`config.mk`:
```
export PLATFORM = asap7
export DESIGN_NAME = step_input_ctrl
export DESIGN_NICKNAME = d
export VERILOG_FILES = /design/src/rtl/step_input_ctrl.sv
export SDC_FILE = /design/constraint.sdc
export NUM_CORES = 1
export LEC_CHECK = 0
export BUFFER_PORTS_ARGS = -buffer_cell BUFx3_ASAP7_75t_R
export CORE_MARGIN = 2
export CORE_UTILIZATION = 55
export CORNER = BC
export CTS_CLUSTER_DIAMETER = 5
export DETAILED_ROUTE_END_ITERATION = 12
export GPL_TIMING_DRIVEN = 1
export PLACE_DENSITY_LB_ADDON = 0.12
export SYNTH_ARGS = -nofsm -noshare
export SYNTH_HDL_FRONTEND = slang
export SYNTH_SLANG_ARGS = --single-unit
```
`constraint.sdc`:
```
# times in ps, capacitances in fF
create_clock -name clk -period 384 [get_ports clk]
set_input_delay 38.4 -clock clk [delete_from_list [all_inputs] [get_ports clk]]
set_output_delay 38.4 -clock clk [all_outputs]
set_load 1 [all_outputs]
```
`src/rtl/step_input_ctrl.sv`:
```
`default_nettype none
// ============================================================================
// Module  : step_input_ctrl
// Brief   : Synchronises, debounces and arms the board push-buttons and jump
//           switches, producing a one-cycle step enable and select levels.
// Revision: 1.0  initial release
// ============================================================================
module step_input_ctrl #(
  parameter int DB_COUNT = 50000,
  parameter int CNT_W    = 16,
  parameter int STEP_W   = 16
) (
  input  logic              clk,
  input  logic              reset,
  input  logic              btnRaw,
  input  logic              btnSelectRaw,
  input  logic              btnWRselectRaw,
  input  logic              btnMuxExRaw,
  input  logic [3:0]        jmpAddrRaw,
  output logic              stepPulse,
  output logic              selectOut,
  output logic              wrSelectOut,
  output logic              muxExOut,
  output logic [3:0]        jmpAddr,
  output logic [STEP_W-1:0] stepCount
);

  localparam int c_NUM_BTN  = 4;
  localparam int c_BTN_STEP = 0;
  localparam int c_BTN_SEL  = 1;
  localparam int c_BTN_WR   = 2;
  localparam int c_BTN_MUX  = 3;
  localparam logic [CNT_W-1:0] c_DB_LAST = CNT_W'(DB_COUNT - 1);

  logic [c_NUM_BTN-1:0] w_btn_raw;
  logic [c_NUM_BTN-1:0] btn_meta_q;
  logic [c_NUM_BTN-1:0] btn_sync_q;
  logic [3:0]           jmp_meta_q;
  logic [3:0]           jmp_sync_q;
  logic [1:0]           prime_q;
  logic [c_NUM_BTN-1:0] w_press;
  logic                 w_wr_level;

  assign w_btn_raw = {btnMuxExRaw, btnWRselectRaw, btnSelectRaw, btnRaw};

  // prime_q[1] marks the sync chain as holding real samples rather than reset zeros
  always_ff @(posedge clk or posedge reset) begin
    if (reset) begin
      btn_meta_q <= '0;
      btn_sync_q <= '0;
      jmp_meta_q <= '0;
      jmp_sync_q <= '0;
      prime_q    <= '0;
    end else begin
      btn_meta_q <= w_btn_raw;
      btn_sync_q <= btn_meta_q;
      jmp_meta_q <= jmpAddrRaw;
      jmp_sync_q <= jmp_meta_q;
      prime_q    <= {prime_q[0], 1'b1};
    end
  end

  for (genvar b = 0; b < c_NUM_BTN; b++) begin : g_btn
    logic [CNT_W-1:0] cnt_q;
    logic [CNT_W-1:0] cnt_d;
    logic             level_q;
    logic             level_d;
    logic             level_prev_q;
    logic             armed_q;
    logic             armed_d;
    logic             armed_prev_q;

    // Arming needs a genuinely released button, so one held through reset stays inert
    always_comb begin
      cnt_d   = '0;
      level_d = level_q;
      if (btn_sync_q[b] != level_q) begin
        if (cnt_q == c_DB_LAST) begin
          level_d = ~level_q;
        end else begin
          cnt_d = cnt_q + CNT_W'(1);
        end
      end
      armed_d = armed_q | (prime_q[1] & ~level_q & ~btn_sync_q[b]);
    end

    always_ff @(posedge clk or posedge reset) begin
      if (reset) begin
        cnt_q        <= '0;
        level_q      <= 1'b0;
        level_prev_q <= 1'b0;
        armed_q      <= 1'b0;
        armed_prev_q <= 1'b0;
      end else begin
        cnt_q        <= cnt_d;
        level_q      <= level_d;
        level_prev_q <= level_q;
        armed_q      <= armed_d;
        armed_prev_q <= armed_q;
      end
    end

    // armed_prev_q is the armed state in the cycle before the level rose
    assign w_press[b] = level_q & ~level_prev_q & armed_prev_q;

    if (b == c_BTN_WR) begin : g_wr_level
      assign w_wr_level = level_q & armed_q;
    end
  end

  logic              step_pulse_q;
  logic              step_pulse_d;
  logic              select_q;
  logic              select_d;
  logic              wr_select_q;
  logic              wr_select_d;
  logic              mux_ex_q;
  logic              mux_ex_d;
  logic [3:0]        jmp_addr_q;
  logic [3:0]        jmp_addr_d;
  logic [STEP_W-1:0] step_count_q;
  logic [STEP_W-1:0] step_count_d;

  always_comb begin
    step_pulse_d = w_press[c_BTN_STEP];
    select_d     = select_q ^ w_press[c_BTN_SEL];
    mux_ex_d     = mux_ex_q ^ w_press[c_BTN_MUX];
    wr_select_d  = w_wr_level;
    jmp_addr_d   = jmp_addr_q;
    step_count_d = step_count_q;
    if (w_press[c_BTN_STEP]) begin
      jmp_addr_d   = jmp_sync_q;
      step_count_d = step_count_q + STEP_W'(1);
    end
  end

  always_ff @(posedge clk or posedge reset) begin
    if (reset) begin
      step_pulse_q <= 1'b0;
      select_q     <= 1'b0;
      wr_select_q  <= 1'b0;
      mux_ex_q     <= 1'b0;
      jmp_addr_q   <= '0;
      step_count_q <= '0;
    end else begin
      step_pulse_q <= step_pulse_d;
      select_q     <= select_d;
      wr_select_q  <= wr_select_d;
      mux_ex_q     <= mux_ex_d;
      jmp_addr_q   <= jmp_addr_d;
      step_count_q <= step_count_d;
    end
  end

  assign stepPulse   = step_pulse_q;
  assign selectOut   = select_q;
  assign wrSelectOut = wr_select_q;
  assign muxExOut    = mux_ex_q;
  assign jmpAddr     = jmp_addr_q;
  assign stepCount   = step_count_q;

endmodule
`default_nettype wire

```
Word level (Yosys, flattened, before mapping) --
Cells that the tools add are included.
Word-level totals: latch bits 0, bits in registers 120, memories kept 0, bits in writable memories 0, output and inout bits 24, input bits 10, memory bits (read-only) 0
Cells by class: shift operators 0, eq/ne operators 8, reductions and logical operators 4, divide/modulo/power cells 0, mux-type cells 8, order comparisons 0, bitwise operators 32, add/subtract/negate cells 5, multiply operators 0
Operator list (number):
- 16-bit 2-to-1 mux | 8
- 16-bit by 1-bit adder with 16-bit output, second input constant | 5
- 16-bit equality test, second input constant | 4
- 1-bit AND | 15
- 1-bit inverter | 11
- 2-bit AND reduction | 4
- 1-bit != test | 4
- 1-bit bitwise OR | 4
- 1-bit XOR | 2

Depth between registers and ports, before layout --
Gate-level depths: netlist of the first run.
depth after elaboration 4, mapped depth 6

Least setup slack after synthesis of the first run --
No wires, ideal clock.
path type reg-to-reg, start point reg g_btn[2].cnt_q[0], end point reg g_btn[2].cnt_q[12], buffers on the path 1, path slack 190.8 ps, cell stages (with the launch flop) 6, data arrival time 178.5 ps, required time 369.4 ps, path through DFFASRHQNx1 OR5x1 BUFx2 OR4x1 XOR2x2 AND2x2
On the way: cells in the longest elaborated chain, start to end 3
RTL lines:
- start: declaration | line 64 | logic [CNT_W-1:0] cnt_q;
- start signal: assignment | line 95 | cnt_q <= cnt_d;
- 16-bit by 1-bit adder with 16-bit output or 16-bit equality test (tied branches) | line 81, 78
- 16-bit 2-to-1 mux (*) | line 78 | if (cnt_q == c_DB_LAST) begin
- 16-bit 2-to-1 mux (*) | line 77 | if (btn_sync_q[b] != level_q) begin
- net g_btn[2].cnt_d[12] | line 65 | logic [CNT_W-1:0] cnt_d;
Mark *: on every way through the listed nets, which the timed path passes. The rest lies on a longest branch. A chain may end at the register's enable or synchronous reset.

Worst setup path after layout of the first run --
start point reg g_btn[1].cnt_q[0], end point reg g_btn[1].cnt_q[14]
On the way: cells in the longest elaborated chain, start to end 3
RTL lines (line):
- start: declaration | 64
- start signal: assignment | 95
- 16-bit by 1-bit adder with 16-bit output or 16-bit equality test (tied branches) | 81, 78
- 16-bit 2-to-1 mux (*) | 78
- 16-bit 2-to-1 mux (*) | 77
- net g_btn[1].cnt_d[14] | 65
Marked as above.

==> results of run 1 <==
[layout by cell type, fill, tap and decap left out]
cell type and n:
AND3x1 41, OR4x1 35, AND2x2 17, AOI21x1 2, INVx4 2, AND5x1 1, NAND2x1 42, BUFx8 3
BUFx4 1, BUFx3 34, BUFx2 27, INVx2 1, OA31x2 3, OA21x2 14, OR3x4 1, BUFx6f 1
OR5x1 11, OR4x2 2, OR3x1 31, BUFx10 16, OA211x2 8, XOR2x2 12, DFFASRHQNx1 120, BUFx12 7
OAI21x1 26, INVx1 60, TIEHIx1 121, AO21x1 1, XNOR2x2 14, OR2x2 11, OR2x4 1, NOR2x1 4
NOR3x1 3, XNOR2x1 4
[cell families after synthesis]
family | count (synthesis)
xor+xnor | 30
flops | 120
simple gates | 200
other cells | 1
compound gates | 54
buf+inv | 75
[metal layers]
layer,global-route usage [%],wire (um),up-vias
M5,1.57,24,0
M3,12.5,652,257
M4,2.13,94,37
M7,0,0,-
M6,0,0,0
M2,13.6,459,2739
M1,-,-,1866
[where the power goes]
part	leakage [nW]	switching (mW)	total [mW]	internal (mW)
sequential	12.6	0.00811	0.304	0.296
clock	5.52	0.189	0.603	0.415
combinational	26.2	0.0302	0.0479	0.0177
[metrics by stage]
stage	area, um^2	std cells
detailed placement	89.0	707
CTS	96.7	763
global route	96.7	763
finish	96.7	763
floorplan	84.6	600
global placement	89.0	707
[area by class of cell]
type	instances	area (um^2)	area share [%]
Tie cell	121	5.29	5.47
Inverter	61	2.68	2.77
Multi-Input combinational cell	284	29.9	31.0
Tap cell	86	2.51	2.59
Timing Repair Buffer	59	4.87	5.04
Sequential cell	120	45.5	47.0
Clock inverter	2	0.175	0.181
Clock buffer	30	5.74	5.94
[registers in the layout, indices dropped and copies added (netlist names)]
signal              count
g_btn.cnt_q            64
stepCount              16
g_btn.level_q           4
jmp_sync_q              4
prime_q                 2
wrSelectOut             1
jmp_meta_q              4
muxExOut                1
stepPulse               1
btn_meta_q              4
jmpAddr                 4
btn_sync_q              4
selectOut               1
g_btn.armed_prev_q      3
g_btn.level_prev_q      3
g_btn.armed_q           4
[critical path: cells and delay by family, from the launching register on]
family,cells,cell delay [ps]
flip-flops,1,53
AO/OA/AOI/OAI,2,54
AND/OR/NAND/NOR,2,93
[path summary, 6_finish.rpt]
check	depth (start not counted)	slack (ps)	from	endpoint
worst max register to register	4	175	g_btn[1].cnt_q[0]	g_btn[1].cnt_q[14]
max in group asynchronous	3	280	reset	g_btn[2].cnt_q[11]
worst max-delay path	4	175	g_btn[1].cnt_q[0]	g_btn[1].cnt_q[14]
worst min register to register	1	28	jmp_meta_q[2]	jmp_sync_q[2]
worst min-delay path	4	11	btnMuxExRaw	btn_meta_q[3]
min in group asynchronous	2	12	reset	muxExOut
==> flow_summary.json, run 1 <==
{
  "async_flop_share_pct": 100,
  "run_status": "complete, no violations",
  "antenna_cells": 0,
  "synth.most_common_cell": "DFFASRHQNx1",
  "yosysTopAreaCellShare_pct": 57.4,
  "pre_cts_slack_ps": 179,
  "setup-violations-final": 0,
  "gp_congestion": 0.536,
  "worst_path_largest_cell_delay_ps": 53,
  "final.setup.tns_ps": 0,
  "antenna_left": 0,
  "rsz0062_at_grt": "false",
  "crit_chain": "OR4x1 > OR4x2 > OA31x2 > OA211x2",
  "power_density_nw_per_um2": 9880,
  "drv_cap": 0,
  "cts_resized": 0,
  "worst-setup-path-type": "reg2reg",
  "hold_path.class": "in2reg",
  "drtIter0Drc": 243,
  "slowest_stage": "DFFASRHQNx1",
  "routed_wl_mm": 1.23,
  "placementRows": 43,
  "fin_ws_ps": 175,
  "num_vias": 4899,
  "worst_slew_pin_slew_ps": 209,
  "cts_sinks": 120,
  "track_usage_pct": 6.11,
  "synthFlopType": "DFFASRHQNx1",
  "slew_violations": 0,
  "coreArea_um2": 139,
  "cts_made_buffers": 17,
  "drt-pass1-iter-count": 4,
  "fmax_mhz": 4790,
  "grt_max_degree": 61,
  "synth_cells": 480,
  "cts_tree": "done",
  "avgViaCountPerCell": 6.42,
  "yosysUniqueCellTypes": 27,
  "grt_first_pass_wirelength_mm": 2.13,
  "yosysTopAreaCell": "DFFASRHQNx1",
  "max-vdd-ir-drop_mv": 5.48,
  "post-route-min-period_ps": 209,
  "portBuffers": 33,
  "period_share_pct": 54.4,
  "post_drt_wl_per_cell_um": 1.61,
  "crit_path_max_fanout": 10,
  "die-area_um2": 256,
  "htreeDepth": 4,
  "area_growth_pct": 21.9,
  "ios": 34,
  "synth_xor_area_share_pct": 6.14,
  "start_util_pct": 57.2,
  "layout-drive-gt1-share_pct": 25.8,
  "crit_path_end_kind": "flip-flop",
  "grt_overflow_total": 0,
  "yosys.area_share.simple_pct": 23.6,
  "grt_pass1_vias": 4565,
  "slew_headroom_pct": 34.7,
  "netlist_top_cells_count": "120 x DFFASRHQNx1, 61 x INVx1, 42 x NAND2x1, 41 x AND3x1, 35 x OR4x1",
  "syn_area_um2": 79.3,
  "postSynthAreaPerCell_um2": 0.165,
  "hpwl_um": 860,
  "synth_compound_area_share_pct": 8.03,
  "ys_seq_area_share_pct": 57.4,
  "finalHoldViolCount": 0,
  "cp.required_ps": 438,
  "cts_setup_buffers": 0,
  "holdBufCountCts": 24,
  "hold_slack_ps": 11.1,
  "crit_path_start_kind": "flip-flop",
  "synth_area_leaders": "DFFASRHQNx1 57%, NAND2x1 4.6%, AND3x1 4.5%",
  "fin_util_pct": 69.8,
  "die_w_um": 16.0,
  "cts.reportedPaths.clkPinSlew_ps": 11,
  "synth-seq-cells": 120,
  "synth_comb_area_leader": "simple AND/OR/NAND/NOR gates",
  "die_h_um": 16.0,
  "final_nets": 674,
  "yosys.area_share.adder_pct": 0,
  "yosys_warnings": 1,
  "p_leak_nw": 44.3,
  "arrival_ps": 263,
  "clk_latency_ps": 61,
  "drc": 0,
  "clockRootBuffer": "BUFx4",
  "clk_path_buf_depth": 2,
  "fill_cells": 653,
  "power_mw": 0.955,
  "skew_ps": 3.57
}
Power figures use the tool's default switching activity.
==> run 2, diff against run 1 <==
--- a/config.mk
+++ b/config.mk
@@ -5,6 +5,7 @@
 export SDC_FILE = /design/constraint.sdc
 export NUM_CORES = 1
 export LEC_CHECK = 0
+export ABC_AREA = 1
 export BUFFER_PORTS_ARGS = -buffer_cell BUFx3_ASAP7_75t_R
 export CORE_MARGIN = 2
 export CORE_UTILIZATION = 55
==> constraint.sdc (replaced) <==
# times in ps, capacitances in fF
create_clock -name clk -period 195 [get_ports clk]
set_input_delay 19.5 -clock clk [delete_from_list [all_inputs] [get_ports clk]]
set_output_delay 19.5 -clock clk [all_outputs]
set_load 1 [all_outputs]
==> run 2 against run 1 <==
Clock power rose by 77%. Critical path depth rose by 2. Final area rose by 10%. Critical endpoint is now g_btn[3].cnt_q[4]. Largest power group unchanged.
==> flow_summary.json, run 2 <==
{
  "hold_slack_ps": 2.44,
  "layout-drive-gt1-share_pct": 25.3,
  "startpoint": "g_btn[3].cnt_q[0]",
  "synth.most_common_cell": "DFFASRHQNx1",
  "run_status": "complete, no violations",
  "fin_util_pct": 68.6,
  "coreArea_um2": 156,
  "clk_path_buf_depth": 2,
  "area_growth_pct": 21.9,
  "top_register": "g_btn.cnt_q",
  "die_h_um": 16.6,
  "crit_chain": "NOR2x1 > NAND2x1 > NOR2x1 > NAND2x1 > OAI21x1 > AOI21x1",
  "hold_path.class": "in2async",
  "clk_latency_ps": 61,
  "fill_cells": 787,
  "num_vias": 5293,
  "cp.required_ps": 240,
  "post_drt_wl_per_cell_um": 1.52,
  "worst-path-buf-inv": 0,
  "grt_pass1_vias": 5197,
  "path_delay_family": "simple AND/OR/NAND/NOR gates",
  "drtIter0Drc": 214,
  "crit_path_max_fanout": 6,
  "worst-setup-path-type": "reg2reg",
  "final.setup.tns_ps": 0,
  "synth_cells": 581,
  "period_share_pct": 95.4,
  "power_density_nw_per_um2": 16600,
  "postSynthAreaPerCell_um2": 0.151,
  "routed_wl_mm": 1.37,
  "gp_congestion": 0.541,
  "crit_path_end_kind": "flip-flop",
  "grt_overflow_total": 0,
  "die_w_um": 16.6,
  "htreeDepth": 4,
  "post-route-min-period_ps": 186,
  "ios": 34,
  "slew_headroom_pct": 74.7,
  "placementRows": 46,
  "ys_seq_area_share_pct": 52.0,
  "hpwl_mm": 1.00,
  "cts_made_buffers": 17,
  "yosysTopAreaCellShare_pct": 52.0,
  "drv_cap": 0,
  "crit_path_start_kind": "flip-flop",
  "die-area_um2": 276,
  "p_leak_nw": 50.3,
  "cts_sinks": 120,
  "portBuffers": 33,
  "final_nets": 803,
  "cts_tree": "done",
  "synth-seq-cells": 120,
  "antenna_cells": 0,
  "place_inst": 831,
  "yosys_warnings": 1,
  "yosysUniqueCellTypes": 27,
  "drc": 0,
  "grt_first_pass_wirelength_mm": 2.34,
  "track_usage_pct": 6.30,
  "mostFrequentLayoutCells": "121 x TIEHIx1, 120 x DFFASRHQNx1, 95 x INVx1",
  "cts_setup_buffers": 0,
  "slew_violations": 0,
  "drt-pass1-iter-count": 3,
  "synthFlopType": "DFFASRHQNx1",
  "worst_slew_pin_slew_ps": 80.9,
  "fin_cells": 897,
  "largest_reg_flops": 64,
  "setup-violations-final": 0,
  "post_dp_cell_area_um2": 98.9,
  "stdcell_area_um2": 107,
  "yosysTopAreaCell": "DFFASRHQNx1",
  "grt_max_degree": 47,
  "worst_path_largest_cell_delay_ps": 49,
  "r2r-start": "g_btn[3].cnt_q[0]",
  "max-vdd-ir-drop_mv": 5.92,
  "rsz0062_at_grt": "false",
  "antenna_left": 0,
  "synth_area_leaders": "DFFASRHQNx1 52%, NOR2x1 7.8%, NAND2x1 5.5%",
  "start_util_pct": 56.2,
  "arrival_ps": 231,
  "netlist_top_cells_count": "120 x DFFASRHQNx1, 96 x INVx1, 78 x NOR2x1, 55 x NAND2x1, 42 x AND3x1",
  "layout_commonest_cell": "TIEHIx1",
  "async_flop_share_pct": 100,
  "syn_area_um2": 87.5,
  "finalHoldViolCount": 0,
  "skew_ps": 3.51,
  "cts.reportedPaths.clkPinSlew_ps": 10,
  "clockRootBuffer": "BUFx4",
  "fmax_mhz": 5380,
  "slowest_stage": "DFFASRHQNx1",
  "avgViaCountPerCell": 5.90
}
run 2: worst register-to-register path, delay by kind of cell (launching register included):
kind               cells  stage delay, ps
and+or+nand+nor        4              80
AOI/OAI and AO/OA      2              41
DFF                    1              49
run 2: area by class of cell:
cell class / instances / area (um^2) / area share [%]
tie cells: 121 / 5.29 / 4.96
multi-input cells: 352 / 36.9 / 34.6
clock inverters: 5 / 0.379 / 0.355
well taps: 92 / 2.68 / 2.52
clock buffers: 26 / 4.87 / 4.57
repair buffers: 76 / 6.25 / 5.86
flip-flops and latches: 120 / 45.5 / 42.6
inverters: 105 / 4.77 / 4.47
run 2: cells by family after synthesis:
| group | share of synthesized area [%] |
|---|---|
| compound gates | 8.70 |
| flops | 52.0 |
| buf+inv | 5.73 |
| other cells | 0.0500 |
| xor+xnor | 5.88 |
| simple gates | 27.6 |
run 2: timing repair:
item / CTS / global route
setup endpoints to repair: 0 / 0
hold buffers: 35 / 0
endpoints found under the hold margin: 21 / 0
gates resized for setup: 0 / 0
run 2: per-layer routing:
metal	vias up	track usage (%)	wire length, um
M1	2107	-	-
M2	2963	13.1	508
M3	181	13.5	743
M4	42	2.15	84
M5	0	1.74	30
M6	0	0	0
M7	-	0	0
run 2: stage by stage:
step                power [mW]  setup WS (ps)
global placement         0.695           16.9
global route              1.83           1.87
finish                    1.77           9.02
floorplan                0.680           21.0
detailed placement       0.696           12.8
CTS                       1.78           10.4
run 2: final timing paths:
check	endpoint	slack, ps	depth (start not counted)
min in group clk	btn_meta_q[0]	4	5
hold reg to reg	btn_sync_q[1]	29	1
setup reg to reg	g_btn[3].cnt_q[4]	9	6
hold / removal	g_btn[0].cnt_q[0]	2	5
max in group asynchronous	g_btn[1].cnt_q[2]	159	5
setup / recovery	g_btn[3].cnt_q[4]	9	6
run 2: power breakdown:
| part | switching (mW) | total, mW | internal (mW) |
|---|---|---|---|
| sequential | 0.0115 | 0.592 | 0.581 |
| combinational | 0.0718 | 0.109 | 0.0367 |
| clock | 0.373 | 1.07 | 0.698 |
| total | 0.457 | 1.77 | 1.32 |
==> run 3, diff against run 2 <==
--- a/config.mk
+++ b/config.mk
@@ -8,7 +8,7 @@
 export ABC_AREA = 1
 export BUFFER_PORTS_ARGS = -buffer_cell BUFx3_ASAP7_75t_R
 export CORE_MARGIN = 2
-export CORE_UTILIZATION = 55
+export CORE_UTILIZATION = 30
 export CORNER = BC
 export CTS_CLUSTER_DIAMETER = 5
 export DETAILED_ROUTE_END_ITERATION = 12
==> run 3 against run 2 <==
Core utilization fell by 31 points. Global-route usage fell by 2.1 points. Worst setup slack got worse by 0.34 ps. Maximum frequency fell by 0.18%. Sequential power barely moved. Via count fell by 0.94%. Clock skew rose by 0.17 ps. Clock power barely moved. Register-to-register slack barely moved. Largest power group unchanged. Final area rose by 1.0%. Cell count rose by 3.7%. Critical path type unchanged.
==> flow_summary.json, run 3 (synthesis results as in run 2) <==
{
  "fin_util_pct": 37.8,
  "use_m4_pct": 1.22,
  "clockRootBuffer": "BUFx4",
  "num_vias": 5243,
  "cp.required_ps": 239,
  "start_util_pct": 30.7,
  "crit_path_max_fanout": 6,
  "place_inst": 867,
  "final.setup.tns_ps": 0,
  "power.internal_mw": 1.31,
  "top_register": "g_btn.cnt_q",
  "p_seq_share_pct": 33.7,
  "largest_reg_flops": 64,
  "cts_made_buffers": 17,
  "cts_tree": "done",
  "fmax_mhz": 5370,
  "htreeDepth": 4,
  "antenna_left": 0,
  "grt_max_degree": 36,
  "fin_cells": 930,
  "die-area_um2": 444,
  "reg2reg_to": "g_btn[2].cnt_q[4]",
  "area_growth_pct": 23.2,
  "cts.reportedPaths.clkPinSlew_ps": 10,
  "busiest_layer": "M2",
  "power.switching_mw": 0.444,
  "post_dp_cell_area_um2": 100,
  "cts_setup_buffers": 0,
  "drt-pass1-iter-count": 3,
  "crit_path_start_kind": "flip-flop",
  "stdcell_area_um2": 108,
  "post_drt_wl_per_cell_um": 1.56,
  "p_comb_share_pct": 6.2,
  "clk_latency_ps": 61,
  "m3_usage_pct": 8.58,
  "track_usage_pct": 4.23,
  "drtIter0Drc": 148,
  "hold_slack_ps": 1.23,
  "slowest_stage": "DFFASRHQNx1",
  "grt_overflow_total": 0,
  "cp.depth": 6,
  "antenna_cells": 0,
  "worstRegToRegCells": 6,
  "crit_path_frequent_cell": "NOR2x2",
  "portBuffers": 33,
  "mostFrequentLayoutCells": "121 x TIEHIx1, 120 x DFFASRHQNx1, 95 x INVx1",
  "slew_headroom_pct": 73.1,
  "setup-violations-final": 0,
  "avgViaCountPerCell": 5.64,
  "swShare_pct": 25.3,
  "coreArea_um2": 285,
  "die_h_um": 21.1,
  "routed_wl_mm": 1.45,
  "layout_commonest_cell": "TIEHIx1",
  "hpwl_mm": 1.07,
  "worst_slew_pin_slew_ps": 86.1,
  "worst-path-buf-inv": 0,
  "period_share_pct": 95.5,
  "worst_path_largest_cell_delay_ps": 51,
  "arrival_ps": 230,
  "layout-drive-gt1-share_pct": 25.4,
  "drc": 0,
  "path_delay_family": "simple AND/OR/NAND/NOR gates",
  "die_w_um": 21.1,
  "crit_path_end_kind": "flip-flop",
  "cts_sinks": 120,
  "gp_congestion": 0.501,
  "placementRows": 62,
  "grt_first_pass_wirelength_mm": 2.47,
  "crit_chain": "NOR2x2 > NAND2x2 > NOR2x2 > NAND2x1 > OAI21x1 > AOI21x1",
  "rsz0062_at_grt": "false",
  "rrSetupSlack_ps": 9,
  "post-route-min-period_ps": 186,
  "drv_cap": 0,
  "run_status": "complete, no violations",
  "grt_use_m2_pct": 9.56,
  "slew_violations": 0,
  "p_clk_share_pct": 60.1,
  "cts_resized": 0,
  "holdBufCountCts": 35,
  "max-vdd-ir-drop_mv": 5.69,
  "r2r-start": "g_btn[2].cnt_q[0]",
  "ios": 34,
  "hold_path.class": "in2async",
  "grt_pass1_vias": 5184,
  "clk_path_buf_depth": 2,
  "worst-setup-path-type": "reg2reg",
  "p_leak_nw": 50.6,
  "final_nets": 807,
  "finalHoldViolCount": 0,
  "skew_ps": 3.68,
  "power_density_nw_per_um2": 16300
}
==> run 3: changes by cell type in the layout (fill, tap and decap cells not counted), sizes merged <==
cell,previous run,this run
INV,110,106
BUF,102,107
==> run 3: worst max path at each step <==
stage	from	endpoint
final	g_btn[2].cnt_q[0]	g_btn[2].cnt_q[4]
after global routing	g_btn[2].cnt_q[0]	g_btn[2].cnt_q[4]
after global placement	g_btn[2].cnt_q[0]	g_btn[2].cnt_q[4]
after CTS	g_btn[2].cnt_q[0]	g_btn[2].cnt_q[4]
after detailed placement	g_btn[3].cnt_q[0]	g_btn[3].cnt_q[4]
after floorplan	g_btn[2].cnt_q[0]	g_btn[2].cnt_q[10]
==> run 3: area by class of cell <==
type	instances	area, um^2
clock buffer	27	4.97
clock inverter	1	0.0875
fill	1374	177
inverter	105	4.78
multi-input combinational	352	36.9
sequential	120	45.5
tap	124	3.62
tie	121	5.29
timing repair buffer	80	6.60
==> run 3: metrics by stage <==
stage / power, mW / setup WS, ps
4_1_cts: 1.77 / 9.67
3_5_place_dp: 0.697 / 12.0
6_report: 1.75 / 8.68
2_1_floorplan: 0.680 / 21.0
3_3_place_gp: 0.697 / 14.8
5_1_grt: 1.81 / 1.35
==> run 3: per-layer routing <==
metal | vias up | wire [um]
M7 | - | 0
M6 | 0 | 0
M5 | 0 | 33
M4 | 25 | 63
M3 | 128 | 732
M2 | 2979 | 622
M1 | 2111 | -
==> run 3: power groups by stage <==
stage                     Combinational [mW]  Sequential [mW]  Clock, mW
final                                  0.108            0.592       1.05
after global routing                   0.117            0.593       1.10
after CTS                              0.108            0.592       1.07
after detailed placement              0.0931            0.604          0
after global placement                0.0928            0.604          0
after floorplan                       0.0757            0.604          0
==> run 3: worst reg2reg max path, stage by stage, from the launching register on <==
cell         delay [ps]
DFFASRHQNx1          51
NOR2x2               16
NAND2x2              14
NOR2x2               18
NAND2x1              26
OAI21x1              28
AOI21x1              16
